## src/rtl/seq_mult6_ctrl_if.sv

```systemverilog
// rtl/seq_mult6_ctrl_if.sv - operand/result bundle for the sequential 6x6 multiplier
//
// Signals:
//   start    request; sampled by the multiplier only while idle
//   a, b     6-bit unsigned multiplicand / multiplier, sampled with start
//   busy     high while an operation (add or done phase) is in flight
//   done     one-cycle pulse; product is valid in that cycle
//   product  12-bit result register, holds between operations
// master: requester side; slave: multiplier side.
interface seq_mult6_ctrl_if;
  logic        start;
  logic [5:0]  a;
  logic [5:0]  b;
  logic        busy;
  logic        done;
  logic [11:0] product;

  modport master (output start, output a, output b,
                  input  busy,  input  done, input product);
  modport slave  (input  start, input  a,  input  b,
                  output busy,  output done, output product);
endinterface

```

## src/rtl/twelveBitFullAdder.sv

```systemverilog
// rtl/twelveBitFullAdder.sv - 12-bit ripple-carry adder
//
// Ports:
//   A, B  12-bit addends
//   Cin   carry in
//   Sum   12-bit sum
//   Cout  carry out of bit 11
module twelveBitFullAdder (
  input  logic [11:0] A,
  input  logic [11:0] B,
  input  logic        Cin,
  output logic [11:0] Sum,
  output logic        Cout
);
  logic carry;

  // Carry is rippled through a single variable so the chain stays a plain
  // sequence of full-adder cells.
  always_comb begin
    Sum   = '0;
    carry = Cin;
    for (int i = 0; i < 12; i++) begin
      Sum[i] = A[i] ^ B[i] ^ carry;
      carry  = (A[i] & B[i]) | (carry & (A[i] ^ B[i]));
    end
    Cout = carry;
  end
endmodule

```

## src/rtl/seq_mult6_ctrl.sv

```systemverilog
// rtl/seq_mult6_ctrl.sv - sequential 6x6 unsigned shift-and-add multiplier controller
//
// Ports:
//   clk     system clock, rising edge
//   rst_n   asynchronous active-low reset
//   bus     seq_mult6_ctrl_if.slave: start/a/b in, busy/done/product out
// Parameter:
//   EARLY_EXIT  0: always 6 add cycles; 1: finish once remaining multiplier bits are zero
module seq_mult6_ctrl #(
  parameter bit EARLY_EXIT = 1'b0
) (
  input  logic                clk,
  input  logic                rst_n,
  seq_mult6_ctrl_if.slave     bus
);
  typedef enum logic [1:0] {ST_IDLE, ST_ADD, ST_DONE} state_t;

  state_t      state_q,   state_d;
  logic [11:0] mcand_q,   mcand_d;
  logic [5:0]  mplier_q,  mplier_d;
  logic [11:0] acc_q,     acc_d;
  logic [2:0]  cnt_q,     cnt_d;
  logic [11:0] product_q, product_d;

  logic [11:0] addend;
  logic [11:0] sum;
  logic        adder_cout_unused;

  // Partial product for this step: multiplicand gated by the current multiplier LSB.
  assign addend = mcand_q & {12{mplier_q[0]}};

  // 63*63 fits in 12 bits, so the carry out never matters.
  twelveBitFullAdder u_adder (
    .A    (acc_q),
    .B    (addend),
    .Cin  (1'b0),
    .Sum  (sum),
    .Cout (adder_cout_unused)
  );

  always_comb begin
    state_d   = state_q;
    mcand_d   = mcand_q;
    mplier_d  = mplier_q;
    acc_d     = acc_q;
    cnt_d     = cnt_q;
    product_d = product_q;
    case (state_q)
      ST_IDLE: begin
        if (bus.start) begin
          mcand_d  = {6'b0, bus.a};
          mplier_d = bus.b;
          acc_d    = '0;
          cnt_d    = '0;
          state_d  = ST_ADD;
        end
      end
      ST_ADD: begin
        acc_d    = sum;
        mcand_d  = {mcand_q[10:0], 1'b0};
        mplier_d = {1'b0, mplier_q[5:1]};
        cnt_d    = cnt_q + 3'd1;
        // Product is captured on the way into DONE so it is already valid
        // while done is high.
        if (cnt_q == 3'd5 || (EARLY_EXIT && mplier_d == 6'd0)) begin
          product_d = sum;
          state_d   = ST_DONE;
        end
      end
      ST_DONE: begin
        state_d = ST_IDLE;
      end
      default: begin
        state_d = ST_IDLE;
      end
    endcase
  end

  always_ff @(posedge clk or negedge rst_n) begin
    if (!rst_n) begin
      state_q   <= ST_IDLE;
      mcand_q   <= '0;
      mplier_q  <= '0;
      acc_q     <= '0;
      cnt_q     <= '0;
      product_q <= '0;
    end else begin
      state_q   <= state_d;
      mcand_q   <= mcand_d;
      mplier_q  <= mplier_d;
      acc_q     <= acc_d;
      cnt_q     <= cnt_d;
      product_q <= product_d;
    end
  end

  // Moore outputs: decoded from state only.
  assign bus.busy    = (state_q != ST_IDLE);
  assign bus.done    = (state_q == ST_DONE);
  assign bus.product = product_q;
endmodule

```

## src/flat_wrapper.sv

```systemverilog
// flat-port wrapper written by rule: the top's interface ports become plain ports
module seq_mult6_ctrl_flat 
#(
  parameter bit EARLY_EXIT = 1'b0
)
  (clk, rst_n, bus_start, bus_a, bus_b, bus_busy, bus_done, bus_product);
  seq_mult6_ctrl_if bus_i ();
  input  logic clk;
  input  logic rst_n;
  input wire logic [$bits(bus_i.start)-1:0] bus_start;
  input wire logic [$bits(bus_i.a)-1:0] bus_a;
  input wire logic [$bits(bus_i.b)-1:0] bus_b;
  output wire logic [$bits(bus_i.busy)-1:0] bus_busy;
  output wire logic [$bits(bus_i.done)-1:0] bus_done;
  output wire logic [$bits(bus_i.product)-1:0] bus_product;
  assign bus_i.start = bus_start;
  assign bus_i.a = bus_a;
  assign bus_i.b = bus_b;
  assign bus_busy = bus_i.busy;
  assign bus_done = bus_i.done;
  assign bus_product = bus_i.product;
  seq_mult6_ctrl #(.EARLY_EXIT(EARLY_EXIT)) u_core (.clk(clk), .rst_n(rst_n), .bus(bus_i));
endmodule
```

## config.mk

```make
export PLATFORM = ihp-sg13g2
export DESIGN_NAME = seq_mult6_ctrl_flat
export DESIGN_NICKNAME = d
export VERILOG_FILES = /design/src/rtl/seq_mult6_ctrl_if.sv /design/src/rtl/twelveBitFullAdder.sv /design/src/rtl/seq_mult6_ctrl.sv /design/src/flat_wrapper.sv
export SDC_FILE = /design/constraint.sdc
export NUM_CORES = 1
export LEC_CHECK = 0
export BUFFER_PORTS_ARGS = -buffer_cell sg13g2_buf_1
export CORE_ASPECT_RATIO = 0.8
export CORE_MARGIN = 25
export CORE_UTILIZATION = 30
export CTS_CLUSTER_DIAMETER = 100
export DETAILED_ROUTE_END_ITERATION = 10
export PLACE_DENSITY_LB_ADDON = 0.3
export SYNTH_ARGS = -nofsm -noshare
export SYNTH_HDL_FRONTEND = slang
export SYNTH_SLANG_ARGS = --single-unit
```

## constraint.sdc

```tcl
create_clock -name clk -period 2.4 [get_ports clk]
set_clock_uncertainty 0.15 [all_clocks]
set_input_delay 0.12 -clock clk [delete_from_list [all_inputs] [get_ports clk]]
set_output_delay 0.12 -clock clk [all_outputs]
set_load 0.01 [all_outputs]
```

* Yosys cells after proc, flatten, opt, wreduce, memory -nomap -nowiden
Cells that the tools add are included.
Storage, ports and cells: register bits after elaboration 47, output and inout port bits 14, logic and storage cells 84
Cells by class: add/sub/neg operators 1, equal/unequal tests 5, muxes and demuxes 11, bitwise operators 55, reductions and logical operators 6
Operators by type and width (count):
- $pmux 12 s2 | 2
- $mux 12 | 2
- $xor 1x1->1 | 23
- $and 1x1->1 | 21
- $and 12x12->12 | 1
- $pmux 6 s2 | 1
- $or 1x1->1 | 10
- $mux 6 | 1
- $pmux 3 s2 | 1
- $reduce_and 2->1 | 3
- $mux 2 | 2
- $pmux 2 s2 | 1
- $reduce_bool 2->1 | 2
- $add 3x1->3 const B | 1
- $eq 3x3->1 const B | 1
- $mux 3 | 1
- $eq 2x1->1 const B | 1
- $eq 2x2->1 const B | 1
- $logic_not 2->1 | 1
- $ne 2x1->1 const B | 1
- $ne 2x2->1 const B | 1

* Depth between registers and ports, before layout
Gate-level depths: netlist of run 1.
depth after elaboration 24, depth in mapped cells 9, mapped depth without buffers 8

* Hierarchy
Synthesis of run 1 repeated with hierarchy kept, for this count alone.
Unflattened totals: cell total of the unflattened synthesis 284, area, all modules 5069.2 um^2
Modules (own cells, without submodules):
- seq_mult6_ctrl | instances 1, cells an instance 167, area each 3831.9 um^2, sequential area each 2302.5 um^2
- twelveBitFullAdder | instances 1, cells an instance 117, area each 1237.3 um^2, sequential area each 0.0 um^2

* Worst setup path after synthesis of run 1
Ideal clock, no wire load.
path type reg-to-reg, start point register u_core.mcand_q[0], end point register u_core.acc_q[10], arrival 1415 ps, data required time 2128 ps, path slack 714 ps, cell stages (with the launch flop) 9, path buffers 0, cells stage by stage dfrbpq_1 > nand3_1 > a221oi_1 > a221oi_1 > nor4_2 > or4_1 > nand3_1 > and2_1 > mux2_1
Between the ends: cells in the longest elaborated chain, start to end 22
Ends and longest elaborated chain:
- start: declaration | RTL line seq_mult6_ctrl.sv:19 | logic [11:0] mcand_q, mcand_d;
- start signal: assignment | RTL line seq_mult6_ctrl.sv:89 | mcand_q <= mcand_d;
- $and 12x12->12 | RTL line seq_mult6_ctrl.sv:30 | assign addend = mcand_q & {12{mplier_q[0]}};
- $and 1x1->1 (2 in series) | RTL line twelveBitFullAdder.sv:24 | carry = (A[i] & B[i]) | (carry & (A[i] ^ B[i]));
- $or 1x1->1 | RTL line twelveBitFullAdder.sv:24
- $and 1x1->1 | RTL line twelveBitFullAdder.sv:24
- $or 1x1->1 | RTL line twelveBitFullAdder.sv:24
- $and 1x1->1 | RTL line twelveBitFullAdder.sv:24
- $or 1x1->1 | RTL line twelveBitFullAdder.sv:24
- $and 1x1->1 | RTL line twelveBitFullAdder.sv:24
- (+5 left out)
- $and 1x1->1 | RTL line twelveBitFullAdder.sv:24
- $or 1x1->1 | RTL line twelveBitFullAdder.sv:24
- $and 1x1->1 | RTL line twelveBitFullAdder.sv:24
- $or 1x1->1 | RTL line twelveBitFullAdder.sv:24
- $and 1x1->1 | RTL line twelveBitFullAdder.sv:24
- $or 1x1->1 | RTL line twelveBitFullAdder.sv:24
- $xor 1x1->1 | RTL line twelveBitFullAdder.sv:23 | Sum[i] = A[i] ^ B[i] ^ carry;
- $pmux 12 s2 | RTL line seq_mult6_ctrl.sv:48 | case (state_q)
- end signal: assignment | RTL line seq_mult6_ctrl.sv:84 | acc_q <= '0;
- end signal: assignment | RTL line seq_mult6_ctrl.sv:91 | acc_q <= acc_d;
- end: declaration | RTL line seq_mult6_ctrl.sv:21 | logic [11:0] acc_q, acc_d;
Every way passes these cells. A chain may end at the register's enable or synchronous reset.

* Final worst setup path of run 1
Same ends and word-level chain as after synthesis.

==> results of run 1 <==
==> cell type report <==
type | count | area [um2]
Fill cell | 1089 | 10700
Clock inverter | 1 | 5.44
Multi-Input combinational cell | 265 | 2550
Sequential cell | 47 | 2300
Clock buffer | 9 | 212
Timing Repair Buffer | 62 | 504
Inverter | 23 | 125
==> report_power, final <==
group          internal, mW  total (mW)  switching, mW
registers              1.49        1.68          0.192
logic                 0.432        1.07          0.638
clock network         0.277       0.473          0.196
==> stage by stage <==
step	power, mW	instances
2_1_floorplan	2.44	351
3_3_place_gp	2.74	391
3_5_place_dp	2.76	391
4_1_cts	3.25	407
5_1_grt	3.46	407
6_report	3.22	407
==> critical path, delay by kind of cell (launching register included) <==
family | cells | cell delay (ps)
AO/OA/AOI/OAI | 3 | 760
AND/OR/NAND/NOR | 4 | 630
flip-flops | 1 | 240
multiplexers | 1 | 110
==> timing repair <==
item | 4_1_cts | 5_1_grt
gates resized for setup | 0 | 0
hold endpoints to repair | 6 | 0
hold buffers | 6 | 0
==> per-layer routing <==
metal | share of wire | vias to the layer above | GRT usage | wire length, um
Metal4 | 0.016 | 0 | 0.000401 | 150
Metal5 | 0 | - | 0 | 0
Metal1 | - | 1370 | - | -
Metal2 | 0.52 | 1142 | 0.0954 | 4930
Metal3 | 0.47 | 35 | 0.0693 | 4460
==> path summary, 6_finish.rpt <==
check                                                   from  slack, ps                                end  cells after the start
setup reg to reg               u_core.mcand_q[0]$_DFFE_PN0P_        380       u_core.acc_q[10]$_DFFE_PN0P_                      8
min in group asynchronous                              rst_n        110  u_core.bus.product[2]$_DFFE_PN0P_                      1
hold reg to reg            u_core.bus.product[0]$_DFFE_PN0P_        130  u_core.bus.product[0]$_DFFE_PN0P_                      2
setup / recovery               u_core.mcand_q[0]$_DFFE_PN0P_        380       u_core.acc_q[10]$_DFFE_PN0P_                      8
hold / removal                                     bus_start         20      u_core.mcand_q[0]$_DFFE_PN0P_                      3
max in group asynchronous                              rst_n       1450        u_core.acc_q[9]$_DFFE_PN0P_                      3
==> registers in the layout (all words and copies together), names as in the netlist <==
signal              cells
u_core.mcand_q         12
u_core.acc_q           12
u_core.cnt_q            3
u_core.mplier_q         6
u_core.state_q          2
u_core.bus.product     12
==> kinds of logic (layout without fill, tap and decap cells) <==
kind of cell / after synthesis / after routing / synth area share
AND/OR/NAND/NOR: 136 / 136 / 0.224
buffers and inverters: 39 / 95 / 0.0487
flip-flops: 47 / 47 / 0.451
multiplexers: 6 / 6 / 0.0217
XOR/XNOR: 17 / 17 / 0.0484
AO/OA/AOI/OAI: 106 / 106 / 0.206
==> layout by cell type, fill, tap and decap left out <==
| cell type | instances |
|---|---|
| nand2_1 | 51 |
| mux2_2 | 1 |
| nor2_1 | 26 |
| or4_1 | 3 |
| nor4_2 | 1 |
| and4_1 | 1 |
| or2_1 | 1 |
| nor2b_1 | 3 |
| nand2b_1 | 3 |
| nor3_1 | 17 |
| a21oi_1 | 24 |
| o21ai_1 | 54 |
| nor4_1 | 1 |
| mux2_1 | 5 |
| xor2_1 | 2 |
| nand3_1 | 10 |
| nand4_1 | 5 |
| a21o_1 | 12 |
| a221oi_1 | 5 |
| inv_1 | 24 |
| a22oi_1 | 11 |
| buf_1 | 56 |
| and2_1 | 13 |
| or3_1 | 1 |
| xnor2_1 | 15 |
| dlygate4sd3_1 | 6 |
| dfrbpq_1 | 47 |
| buf_8 | 9 |
==> impl_metrics.tcl, run 1 <==
set metrics [dict create \
    row_count 30 \
    tns_ps 0 \
    wire_per_inst_um 23.4 \
    synth_flop_cell "dfrbpq_1" \
    required_ps 2310 \
    overflow 0 \
    cts_buffers 9 \
    cpMaxStageDelayCell "a221oi_1" \
    ant_nets 0 \
    cts-root-buf "buf_8" \
    crit_type "reg -> reg" \
    yosysMostFrequentCell "o21ai_1" \
    irDropWorstVdd_uv 6760 \
    hold_slack_ps 16.1 \
    relSlewSlack 0.845 \
    synthCells 351 \
    cts_tree "built" \
    hpwl_um 7430 \
    mappedNetlistArea_mm2 0.00510 \
    fin_crit_ps 2020 \
    drt-total-wl_um 9540 \
    drv_fanout 0 \
    core_mm2 0.0164 \
    dp_slack_ps 410 \
    diodes 0 \
    nets 423 \
    die_area_mm2 0.0326 \
    status "complete, no violations" \
    cts_sinks 47 \
    viasPerCell 6.26 \
    start_kind "flip-flop" \
    die_x_um 196 \
    first_pass_iters 4 \
    port_buffers 28 \
    first_global_vias 2625 \
    fmax_mhz 494 \
    route.detailed.drc 0 \
    slowest_delay_ps 340 \
    start_util 0.310 \
    synth-seq-cells 47 \
    stdcell_area_mm2 0.00570 \
    synth_largest_area_cell "dfrbpq_1" \
    grt_usage 0.0406 \
    drtIter0Drc 103 \
    yosysWarnings 1 \
    synth_area_leaders "dfrbpq_1, o21ai_1, nand2_1" \
    cp-end-kind "flip-flop" \
    gp_congestion 0.461 \
    fin_util 0.347 \
    arrival_ps 1930 \
    worstMarginPinSlew_ps 389 \
    vias 2547 \
    crit_chain "nand3_1 -> a221oi_1 -> a221oi_1 -> nor4_2 -> or4_1 -> nand3_1 -> o21ai_1 -> mux2_1" \
    die_height_um 167 \
    grt_max_degree 9 \
    setup_slack_ps 376 \
    leakagePower_nw 692 \
    grt_pass1_wl_um 15900 \
    n_tap_cell 0 \
    powerDensity_mw_per_mm2 565 \
    min_period_over_period 0.843 \
    post_dp_cell_area_mm2 0.00539 \
    synth.top_cell.area_share 0.451 \
    io_pins 29 \
    syn2layout_area_growth_pct 11.7 \
    cts_setup_buffers 0 \
    ys_seq_area_frac 0.451 \
    worstHoldPathType "in -> reg" \
    htreeDepth 3 \
    finalMaxSlewViolations 0 \
    ys_top_cells_by_count "o21ai_1, nand2_1, dfrbpq_1, nor2_1, a21oi_1" \
    drive_above_1_share 0.0270 \
    maxCapViolations 0 \
    synth_nets 366 \
    clkTransAtPathRegs_ps 30 \
    clk_latency_ps 170 \
    finalHoldViolations 0 \
    clk_path_buf_depth 2 \
    setup_viol 0 \
    crit_fanout 7 \
    antenna_found_initial 0 \
    postSynthAreaPerCell_um2 14.5 \
    synth.distinct_cells 27 \
    rsz0062_at_grt "no" \
]
No activity file was read; power rests on OpenSTA's default activity.
==> run 2, diff against run 1 <==
--- a/config.mk
+++ b/config.mk
@@ -5,6 +5,7 @@
 export SDC_FILE = /design/constraint.sdc
 export NUM_CORES = 1
 export LEC_CHECK = 0
+export ABC_AREA = 1
 export BUFFER_PORTS_ARGS = -buffer_cell sg13g2_buf_1
 export CORE_ASPECT_RATIO = 0.8
 export CORE_MARGIN = 25
==> constraint.sdc (replaced) <==
create_clock -name clk -period 1.9 [get_ports clk]
set_clock_uncertainty 0.15 [all_clocks]
set_input_delay 0.095 -clock clk [delete_from_list [all_inputs] [get_ports clk]]
set_output_delay 0.095 -clock clk [all_outputs]
set_load 0.01 [all_outputs]
==> run 2 against run 1 <==
Synthesized area shrank 16%. Sequential share of layout area grew 6.2 points. Combinational power grew 34%. Highest routed layer unchanged. Critical path depth grew 14. Routed wire length shrank 18%. Worst setup slack lost 270 ps. Worst hold slack gained 1.9 ps. Non-clock buffer count grew 15. Largest power group unchanged.
==> impl_metrics.tcl, run 2 <==
set metrics [dict create \
    n_tap_cell 0 \
    ys_seq_area_frac 0.540 \
    synthCells 269 \
    wl_metal4_um 170 \
    die_height_um 157 \
    first_global_vias 1959 \
    r2r-start "u_core.mplier_q[0]$_DFFE_PN0P_" \
    finalMaxSlewViolations 0 \
    mappedNetlistArea_mm2 0.00427 \
    diodes 0 \
    critPathTopFamily "simple AND/OR/NAND/NOR gates" \
    core_mm2 0.0135 \
    dp_slack_ps 57.2 \
    reg2reg_depth 22 \
    start_kind "flip-flop" \
    synth_area_leaders "dfrbpq_1, o21ai_1, nand2_1" \
    vias 1961 \
    antenna_found_initial 0 \
    setup_slack_ps 102 \
    ant_nets 0 \
    layout.cells.non_filler 345 \
    final_cell_mix "buf_1, dfrbpq_1, nand2_1, o21ai_1, inv_1" \
    crit_type "reg -> reg" \
    yosysWarnings 1 \
    crit_fanout 8 \
    row_count 27 \
    rrSetupSlack_ps 100 \
    overflow 0 \
    stdcell_area_mm2 0.00495 \
    ys_top_cells_by_count "dfrbpq_1, nand2_1, o21ai_1, inv_1, a21oi_1" \
    synth_nets 284 \
    clk_latency_ps 230 \
    syn2layout_area_growth_pct 16.0 \
    min_period_over_period 0.946 \
    powerDensity_mw_per_mm2 814 \
    crit_buf_inv 0 \
    die_area_mm2 0.0287 \
    yosysMostFrequentCell "dfrbpq_1" \
    die_x_um 183 \
    cpMostUsedCell "nand2_2" \
    cts_sinks 47 \
    hpwl_um 5920 \
    drive_above_1_share 0.125 \
    postSynthAreaPerCell_um2 15.9 \
    drtIter0Drc 83 \
    arrival_ps 1760 \
    wire_per_inst_um 22.7 \
    irDropWorstVdd_uv 11500 \
    required_ps 1860 \
    finalHoldViolations 0 \
    crit_chain "nand3_1 -> o21ai_1 -> nand2_1 -> nand2_2 -> nand2_2 -> nand2_2 -> nand2_2 -> nand2_2 -> nand2_2 -> nand2_2 -> nand2_2 -> nand2_2 -> nand2_2 -> nand2_2 -> nand2_2 -> nand2_2 -> nand2_2 -> nand2_2 -> nand2_2 -> nand3_1 -> nand3_1 -> nand2_1" \
    fin_crit_ps 1800 \
    nets 361 \
    dp.cells 315 \
    viasPerCell 5.68 \
    route.detailed.drc 0 \
    setup_viol 0 \
    port_buffers 28 \
    synth.distinct_cells 20 \
    synth_flop_cell "dfrbpq_1" \
    cts_tree "built" \
    gp_congestion 0.484 \
    fmax_mhz 556 \
    grt_max_degree 9 \
    start_util 0.315 \
    grt_pass1_wl_um 12100 \
    cts-root-buf "buf_4" \
    clk_path_buf_depth 2 \
    finalPower_mw 4.03 \
    post_dp_cell_area_mm2 0.00455 \
    drv_fanout 0 \
    drt-total-wl_um 7820 \
    clkTransAtPathRegs_ps 50 \
    worstMarginPinSlew_ps 236 \
    tns_ps 0 \
    relSlewSlack 0.906 \
    leakagePower_nw 557 \
    io_pins 29 \
    synth-seq-cells 47 \
    worstHoldPathType "in -> async" \
    first_pass_iters 4 \
    status "complete, no violations" \
    drt-metal2-wl_um 3800 \
    dr_wl_metal3_um 3850 \
    slowest_delay_ps 230 \
    grt_usage 0.0377 \
    final_common_cell "buf_1" \
    synth_largest_area_cell "dfrbpq_1" \
    cpMaxStageDelayCell "dfrbpq_2" \
    r2r_end "u_core.acc_q[11]$_DFFE_PN0P_" \
    cts_buffers 9 \
    cp-end-kind "flip-flop" \
    htreeDepth 3 \
    synth.top_cell.area_share 0.540 \
    maxCapViolations 0 \
]
[run 2: cell types whose count changed after synthesis, sizes merged, moves of 9 or more]
cell,delta
nor2,-20
and2,-13
inv,+10
xnor2,-12
a21o,-12
nand3,+9
nor3,-16
o21ai,-16
[run 2: cell families after synthesis]
| family | synth area share |
|---|---|
| and+or+nand+nor | 0.197 |
| AOI/OAI and AO/OA | 0.172 |
| buffers and inverters | 0.0744 |
| DFF | 0.540 |
| xor gates and xnor gates | 0.0170 |
[run 2: cell type report]
class | instances | area, um2
Fill cell | 880 | 8570
Timing Repair Buffer | 77 | 671
Inverter | 33 | 181
Clock buffer | 9 | 131
Multi-Input combinational cell | 178 | 1650
Sequential cell | 47 | 2300
Clock inverter | 1 | 5.44
[run 2: metal layers]
metal | GRT usage | part of all wire | vias up
Metal3 | 0.0667 | 0.49 | 27
Metal2 | 0.0864 | 0.49 | 854
Metal5 | 0 | 0 | -
Metal4 | 0 | 0.022 | 0
Metal1 | - | - | 1080
[run 2: power breakdown]
group | internal (mW) | switching [mW]
combinational | 0.548 | 0.884
sequential | 2.02 | 0.195
clock | 0.176 | 0.209
[run 2: metrics by stage]
step	utilization	hold slack, ps
finish	0.366	18.0
floorplan	-	42.0
global route	0.366	22.7
global placement	0.336	123
CTS	0.361	19.8
detailed placement	0.336	127
[run 2: timing repair]
item | 4_1_cts | 5_1_grt
hold buffers | 12 | 0
gates resized for setup | 0 | 4
setup endpoints to repair | 0 | 6
setup buffers | 0 | 8
endpoints found under the hold margin | 12 | 0
[run 2: worst max path at each step]
stage / endpoint / cells after the start / start / slack, ps
6_report: u_core.acc_q[11]$_DFFE_PN0P_ / 22 / u_core.mplier_q[0]$_DFFE_PN0P_ / 100
5_1_grt: u_core.acc_q[11]$_DFFE_PN0P_ / 23 / u_core.mplier_q[0]$_DFFE_PN0P_ / -10
4_1_cts: u_core.acc_q[11]$_DFFE_PN0P_ / 23 / u_core.mplier_q[0]$_DFFE_PN0P_ / 40
3_5_place_dp: u_core.acc_q[11]$_DFFE_PN0P_ / 23 / u_core.mplier_q[0]$_DFFE_PN0P_ / 60
3_3_place_gp: u_core.bus.product[11]$_DFFE_PN0P_ / 23 / u_core.mplier_q[0]$_DFFE_PN0P_ / 120
2_1_floorplan: u_core.acc_q[11]$_DFFE_PN0P_ / 23 / u_core.mplier_q[0]$_DFFE_PN0P_ / 150
==> run 3, diff against run 2 <==
--- a/config.mk
+++ b/config.mk
@@ -7,6 +7,8 @@
 export LEC_CHECK = 0
 export ABC_AREA = 1
 export BUFFER_PORTS_ARGS = -buffer_cell sg13g2_buf_1
+export CELL_PAD_IN_SITES_DETAIL_PLACEMENT = 1
+export CELL_PAD_IN_SITES_GLOBAL_PLACEMENT = 2
 export CORE_ASPECT_RATIO = 0.8
 export CORE_MARGIN = 25
 export CORE_UTILIZATION = 30
==> run 3 against run 2 <==
Core utilization grew 0.054 points. Routed wire length grew 9.0%. Total power is 1.0% higher. Worst hold slack improved by 25 ps. Cell count increased by 0.29%. Largest cell class unchanged. Highest routed layer is now Metal5.
==> impl_metrics.tcl, run 3 (same netlist as run 2, synthesis figures left out) <==
set metrics [dict create \
    status "complete, no violations" \
    finalHoldViolations 0 \
    cts_buffers 9 \
    viasPerCell 5.74 \
    min_period_over_period 0.956 \
    die_area_mm2 0.0287 \
    drtIter0Drc 77 \
    crit_type "reg -> reg" \
    row_count 27 \
    ant_nets 0 \
    overflow 0 \
    powerDensity_mw_per_mm2 821 \
    gp_congestion 0.489 \
    clk_latency_ps 240 \
    slowest_delay_ps 220 \
    cp-end-kind "flip-flop" \
    drv_fanout 0 \
    grt_max_degree 9 \
    finalMaxSlewViolations 0 \
    worstHoldPathType "in -> async" \
    diodes 0 \
    wl_metal4_um 63 \
    cts_tree "built" \
    crit_buf_inv 0 \
    final_common_cell "buf_1" \
    final_cell_mix "buf_1, dfrbpq_1, nand2_1, o21ai_1, inv_1" \
    fin_crit_ps 1820 \
    cpMaxStageDelayCell "dfrbpq_2" \
    io_pins 29 \
    first_global_vias 2252 \
    htreeDepth 3 \
    rsz0062_at_grt "yes" \
    layout.cells.non_filler 346 \
    die_x_um 183 \
    post_dp_cell_area_mm2 0.00453 \
    die_height_um 157 \
    start_util 0.315 \
    dp.cells 313 \
    wire_per_inst_um 24.6 \
    fill_cells 981 \
    drt-total-wl_um 8530 \
    maxCapViolations 0 \
    hpwl_um 6540 \
    first_pass_iters 4 \
    start_kind "flip-flop" \
    port_buffers 28 \
    grt_pass1_wl_um 13800 \
    dr_wl_metal3_um 4180 \
    setup_viol 0 \
    relSlewSlack 0.900 \
    grt_usage 0.0430 \
    n_tap_cell 0 \
    crit_fanout 7 \
    worstMarginPinSlew_ps 250 \
    arrival_ps 1790 \
    critPathTopFamily "simple AND/OR/NAND/NOR gates" \
    fmax_mhz 551 \
    stdcell_area_mm2 0.00495 \
    crit_chain "nand3_1 -> o21ai_1 -> nand2_1 -> nand2_2 -> nand2_2 -> nand2_2 -> nand2_2 -> nand2_2 -> nand2_2 -> nand2_2 -> nand2_2 -> nand2_2 -> nand2_2 -> nand2_2 -> nand2_2 -> nand2_2 -> nand2_2 -> nand2_2 -> nand2_2 -> nand3_1 -> nand3_1 -> nand2_1" \
    cts_sinks 47 \
    drive_above_1_share 0.127 \
    core_mm2 0.0135 \
    cpMostUsedCell "nand2_2" \
    drt-metal2-wl_um 4260 \
    vias 1986 \
    clk_path_buf_depth 2 \
    nets 362 \
    antenna_found_initial 0 \
    route.detailed.drc 0 \
    required_ps 1870 \
    leakagePower_nw 528 \
    syn2layout_area_growth_pct 16.1 \
    clkTransAtPathRegs_ps 50 \
    irDropWorstVdd_uv 6480 \
    cts-root-buf "buf_4" \
]
## run 3: final cells by class
| type | count | area (um2) | area share |
|---|---|---|---|
| inverter | 33 | 181 | 0.0366 |
| sequential | 47 | 2300 | 0.465 |
| clock inverter | 1 | 5.44 | 0.00110 |
| clock buffer | 9 | 131 | 0.0264 |
| timing repair buffer | 78 | 682 | 0.138 |
| multi-input combinational | 178 | 1650 | 0.333 |
## run 3: repair_timing
item	4_1_cts	5_1_grt
pin swaps	0	3
setup buffers	0	11
cloned	0	0
setup endpoints to repair	2	4
gates resized for setup	2	1
hold buffers	12	0
hold endpoints to repair	12	0
## run 3: stage by stage
| stage | hold slack (ps) | setup TNS [ps] | power [mW] | util | worst slack (ps) |
|---|---|---|---|---|---|
| 3_3_place_gp | 115 | 0 | 3.62 | 0.335 | 61.3 |
| 2_1_floorplan | 42.0 | 0 | 3.24 | - | 150 |
| 4_1_cts | 63.9 | 0 | 4.08 | 0.360 | 15.1 |
| 6_report | 43.1 | 0 | 4.07 | 0.366 | 83.8 |
| 3_5_place_dp | 123 | -32.5 | 3.65 | 0.335 | -25.0 |
| 5_1_grt | 52.2 | -308 | 4.41 | 0.366 | -94.2 |
## run 3: worst paths after layout
check,from,slack (ps),depth (start not counted),to
hold reg to reg,u_core.bus.product[8]$_DFFE_PN0P_,140,2,u_core.bus.product[8]$_DFFE_PN0P_
setup / recovery,u_core.mplier_q[0]$_DFFE_PN0P_,80,22,u_core.acc_q[11]$_DFFE_PN0P_
hold / removal,rst_n,40,1,u_core.acc_q[5]$_DFFE_PN0P_
max in group asynchronous,rst_n,1170,3,u_core.bus.product[1]$_DFFE_PN0P_
min in group clk,bus_start,50,4,u_core.mcand_q[0]$_DFFE_PN0P_
setup reg to reg,u_core.mplier_q[0]$_DFFE_PN0P_,80,22,u_core.acc_q[11]$_DFFE_PN0P_
## run 3: report_power, final
group,internal (mW),switching (mW)
combinational,0.561,0.901
clock,0.176,0.217
sequential,2.02,0.198
total,2.75,1.32
## run 3: per-layer routing
layer	GRT usage	vias to the layer above	part of all wire
Metal5	0	-	0.0018
Metal4	0	2	0.0074
Metal1	-	1079	-
Metal2	0.0951	888	0.50
Metal3	0.0785	17	0.49
